[src/rtl/bcd_to_bin_seq.sv]
// Sequential BCD-to-binary converter using reverse double dabble.
// One right-shift-and-correct step per clock, valid/ready on both sides.
// A word with any digit above 9 still takes the full conversion time,
// then reports err=1 with a zero result.
module bcd_to_bin_seq #(
  parameter int DIGITS = 3,
  parameter int BIN_W  = 10
) (
  input  logic                  sys_clk,
  input  logic                  sys_rst_n,
  input  logic                  in_valid,
  output logic                  in_ready,
  input  logic [DIGITS*4-1:0]   num_in,
  output logic                  out_valid,
  input  logic                  out_ready,
  output logic [BIN_W-1:0]      num_out,
  output logic                  err
);

  localparam int BCD_W = DIGITS * 4;
  localparam int W_W   = BCD_W + BIN_W;
  localparam int CNT_W = (BIN_W > 1) ? $clog2(BIN_W) : 1;
  localparam logic [CNT_W-1:0] LAST_CNT = CNT_W'(BIN_W - 1);

  typedef enum logic [1:0] {
    IDLE,
    CONV,
    DONE
  } state_t;

  state_t state;
  state_t next_state;

  logic [W_W-1:0]   work;
  logic [W_W-1:0]   shifted;
  logic [W_W-1:0]   corrected;
  logic [CNT_W-1:0] cnt;
  logic             err_r;
  logic             digit_err;
  logic             last_step;

  assign in_ready  = (state == IDLE) & sys_rst_n;
  assign last_step = (state == CONV) && (cnt == LAST_CNT);

  // Flag any input digit that is not a legal BCD value (above 9).
  always_comb begin
    digit_err = 1'b0;
    for (int d = 0; d < DIGITS; d++) begin
      if (num_in[4*d +: 4] > 4'd9) begin
        digit_err = 1'b1;
      end
    end
  end

  // One reverse double-dabble step: shift right, then fix up BCD fields >= 8.
  always_comb begin
    shifted   = work >> 1;
    corrected = shifted;
    for (int d = 0; d < DIGITS; d++) begin
      if (shifted[BIN_W + 4*d +: 4] >= 4'd8) begin
        corrected[BIN_W + 4*d +: 4] = shifted[BIN_W + 4*d +: 4] - 4'd3;
      end
    end
  end

  // State register with synchronous active-low reset.
  always_ff @(posedge sys_clk) begin
    if (!sys_rst_n) begin
      state <= IDLE;
    end else begin
      state <= next_state;
    end
  end

  // Next-state logic: accept in IDLE, step through CONV, hold result in DONE.
  always_comb begin
    next_state = state;
    case (state)
      IDLE: begin
        if (in_valid) begin
          next_state = CONV;
        end
      end
      CONV: begin
        if (last_step) begin
          next_state = DONE;
        end
      end
      DONE: begin
        if (out_ready) begin
          next_state = IDLE;
        end
      end
      default: next_state = IDLE;
    endcase
  end

  // Datapath: load the word, iterate the working register, publish the result.
  always_ff @(posedge sys_clk) begin
    if (!sys_rst_n) begin
      work      <= '0;
      cnt       <= '0;
      err_r     <= 1'b0;
      out_valid <= 1'b0;
      num_out   <= '0;
      err       <= 1'b0;
    end else begin
      case (state)
        IDLE: begin
          if (in_valid) begin
            work  <= {num_in, {BIN_W{1'b0}}};
            cnt   <= '0;
            err_r <= digit_err;
          end
        end
        CONV: begin
          work <= corrected;
          cnt  <= cnt + 1'b1;
          if (cnt == LAST_CNT) begin
            out_valid <= 1'b1;
            num_out   <= err_r ? '0 : corrected[BIN_W-1:0];
            err       <= err_r;
          end
        end
        DONE: begin
          if (out_ready) begin
            out_valid <= 1'b0;
            err       <= 1'b0;
          end
        end
        default: begin
          out_valid <= 1'b0;
        end
      endcase
    end
  end

endmodule

[config.mk]
export PLATFORM = asap7
export DESIGN_NAME = bcd_to_bin_seq
export DESIGN_NICKNAME = d
export VERILOG_FILES = /design/src/rtl/bcd_to_bin_seq.sv
export SDC_FILE = /design/constraint.sdc
export NUM_CORES = 1
export LEC_CHECK = 0
export BUFFER_PORTS_ARGS = -buffer_cell BUFx4_ASAP7_75t_R
export CAP_MARGIN = 20
export CORE_MARGIN = 1
export CORE_UTILIZATION = 45
export CORNER = TC
export DETAILED_ROUTE_END_ITERATION = 16
export PLACE_DENSITY = 0.74
export SLEW_MARGIN = 20
export SYNTH_ARGS = -nofsm -noshare
export SYNTH_HDL_FRONTEND = slang
export SYNTH_SLANG_ARGS = --single-unit
[constraint.sdc]
# times in ps, capacitances in fF
create_clock -name sys_clk -period 400 [get_ports sys_clk]
set_input_delay 60 -clock sys_clk [delete_from_list [all_inputs] [get_ports sys_clk]]
set_output_delay 60 -clock sys_clk [all_outputs]
set_load 1 [all_outputs]
==> flow_summary.toml <==
[sta]
max-slew-margin-rel = 0.489
unrepaired_setup_endpoints_after_global_routing = "false"
setup_viol_count_final = 0
clock.fmax_mhz = 3190
clock_skew_ps = 5.88
final_report_hold_violation_count = 0
final.hold.worst_slack_ps = 36.5
final.period_utilization = 0.784
maxSlewViolCount = 0
post_route_setup_tns_ps = 0
fin_crit_ps = 314
timing_worst_slew_pin_value_ps = 163

[setup_path]
setup.worst_path.class = "flop to output pin"
worst-endpoint-arrival_ps = 254
start_kind = "flop"
cp_data_required_time_ps = 340
critical_path.max_fanout = 22
worst-r2r-setup-slack_ps = 94
endpoint_kind_of_the_worst_setup_timing_path = "output pin"

[cts]
cts.repair_timing.setup_buffer_count = 0
h-tree-depth = 2
clock_tree.buffer_depth = 2
cts_tree = "done"
cts-resized-gates = 0
cts_inserted_buffers = 5
clock_network_latency_to_the_later_pin_of_the_worst_skew_pair_ps = 54
cts-root-buf = "BUFx2_ASAP7_75t_R"
clock_sink_count = 40
cts-hold-fix-buffers = 0
clk_pin_slew_worst_paths_ps = 39

[logic_synthesis]
synth_top_cell_area_share = 0.391
synth.ff_latch_count = 40
yosys-top-cells-area = "DFFHQNx1_ASAP7_75t_R, AND2x2_ASAP7_75t_R, OA21x2_ASAP7_75t_R"
synth-async-reset-ratio = 0
syn-num-nets = 246
netlist_top_cells_count = "DFFHQNx1_ASAP7_75t_R, INVx1_ASAP7_75t_R, AND2x2_ASAP7_75t_R"
synth_adder_area_share = 0
synth.yosys.warnings = 1
fraction_of_synthesized_cell_area_in_xor_and_xnor_cells = 0.0323
synth_ff_type = "DFFHQNx1_ASAP7_75t_R"
synth.yosys.seq_area_share = 0.391
netlist_area_um2 = 29.8
syn-mean-instance-area_um2 = 0.130
number_of_different_library_cells_in_the_post_synthesis_netlist = 31
synth_comb_area_leader = "compound AO/OA/AOI/OAI gates"
cell_type_with_the_largest_total_area_after_synthesis = "DFFHQNx1_ASAP7_75t_R"
synthesis.instances = 230
post_synthesis_compound_gate_area_fraction = 0.244
synth_most_common_cell = "DFFHQNx1_ASAP7_75t_R"
share_of_synthesized_cell_area_in_and_or_nand_and_nor_gates = 0.232

[placed_design]
place.detailed.hpwl_um = 351
gpl.final_weighted_congestion = 0.508
io_buffer_count = 28

[floorplan]
die_w_um = 10.1
core_area_um2 = 63.4
top_level_ports = 29
core.rowCount = 29
effective_utilization_at_floorplan = 0.470
fp.dieH_um = 10.1
die_area_um2 = 103

[route]
wl_um = 495
wl_per_cell_um = 1.61
drtIter0Drc = 31
detailedRoute.firstPassIterationCount = 4
antenna_left = 0
drc = 0
viasPerCell = 6.49
vias = 1999

[global_routing]
m3_usage = 0.117
grt.busiest_layer = "M2"
via_count_of_the_first_global_routing_pass = 1890
globalRoutem4Util = 0.0260
first_pass_grt_wire_length_um = 816
globalRoutem2Util = 0.141
largest_net_degree_at_the_start_of_global_routing = 46
grt_use_total = 0.0615
overflow = 0

[final_layout]
areaGrowthSynthToFinish_pct = 12.6
antenna_cells_inserted = 0
drive_above_1_share = 0.424
nNetsFinal = 265

[outcome]
outcome = "finished clean"

[min_path]
holdCritPathClass = "input pin to flop"

[power_and_ir_drop]
p_per_area_nw_per_um2 = 6970
ir_drop_uv = 1950
power.leakage_nw = 30.5

[job]
maxcap_viol_count = 0
[sequential cells by signal, summed over array words and instances (netlist names)]
signal     cells
work          21
num_out       10
cnt            4
state          2
err            1
err_r          1
out_valid      1
[path summary, 6_finish.rpt]
check / startpoint / endpoint / cells after the start
setup / recovery: state[1] / in_ready / 2
hold / removal: num_in[8] / work[18] / 3
setup reg to reg: state[1] / work[8] / 4
hold reg to reg: work[20] / work[20] / 1
[area by class of cell]
type                            count  area [µm²]
Multi-Input combinational cell    142        15.2
Inverter                           32        1.46
Fill cell                         333        29.9
Timing Repair Buffer               28        2.86
Sequential cell                    40        11.7
Tap cell                           58        1.69
Clock inverter                      1      0.0729
Clock buffer                        7       0.642
[layer usage]
| metal | routed length [µm] | vias to the layer above |
|---|---|---|
| M1 | - | 835 |
| M2 | 212 | 1081 |
| M3 | 232 | 70 |
| M4 | 38 | 13 |
| M5 | 12 | 0 |
| M6 | 0 | 0 |
| M7 | 0 | - |
[through the flow]
step                total power (W)  utilization  setup slack, ps  instances  area, µm²
finish                     0.000234        0.529             86.4        308       33.6
global route               0.000239        0.529             78.2        308       33.6
CTS                        0.000234        0.529             86.3        308       33.6
detailed placement         0.000173        0.518              104        300       32.8
global placement           0.000173        0.518              106        300       32.8
floorplan                  0.000168            -              182        230       29.8
[kinds of logic after synthesis]
family / after synthesis
buffers and inverters: 48
AND/OR/NAND/NOR: 74
flip-flops: 40
AO/OA/AOI/OAI: 62
XOR/XNOR: 6
[power breakdown]
part	internal [W]	switching, W
Sequential	0.000123	0.00000581
Clock	0.0000267	0.0000393
Combinational	0.0000207	0.0000181
Total	0.000171	0.0000632
[worst max-delay path: stages, from the launching register on]
cell and delay (ps):
DFFHQNx1_ASAP7_75t_R 126, AND3x1_ASAP7_75t_R 47, BUFx4_ASAP7_75t_R 25
[cells in the final DEF (no fill, tap or decap), types with 5 or more instances in the layout]
master and count:
NOR2x1_ASAP7_75t_R 7, AO32x1_ASAP7_75t_R 11, AND3x1_ASAP7_75t_R 9, AO21x1_ASAP7_75t_R 9, AO21x2_ASAP7_75t_R 10, NAND2x1_ASAP7_75t_R 10
BUFx4_ASAP7_75t_R 28, AND2x2_ASAP7_75t_R 23, DFFHQNx1_ASAP7_75t_R 40, OA21x2_ASAP7_75t_R 17, INVx1_ASAP7_75t_R 30, OR3x1_ASAP7_75t_R 5
BUFx2_ASAP7_75t_R 6, AND5x1_ASAP7_75t_R 10
(Power assumes the default switching activity.)
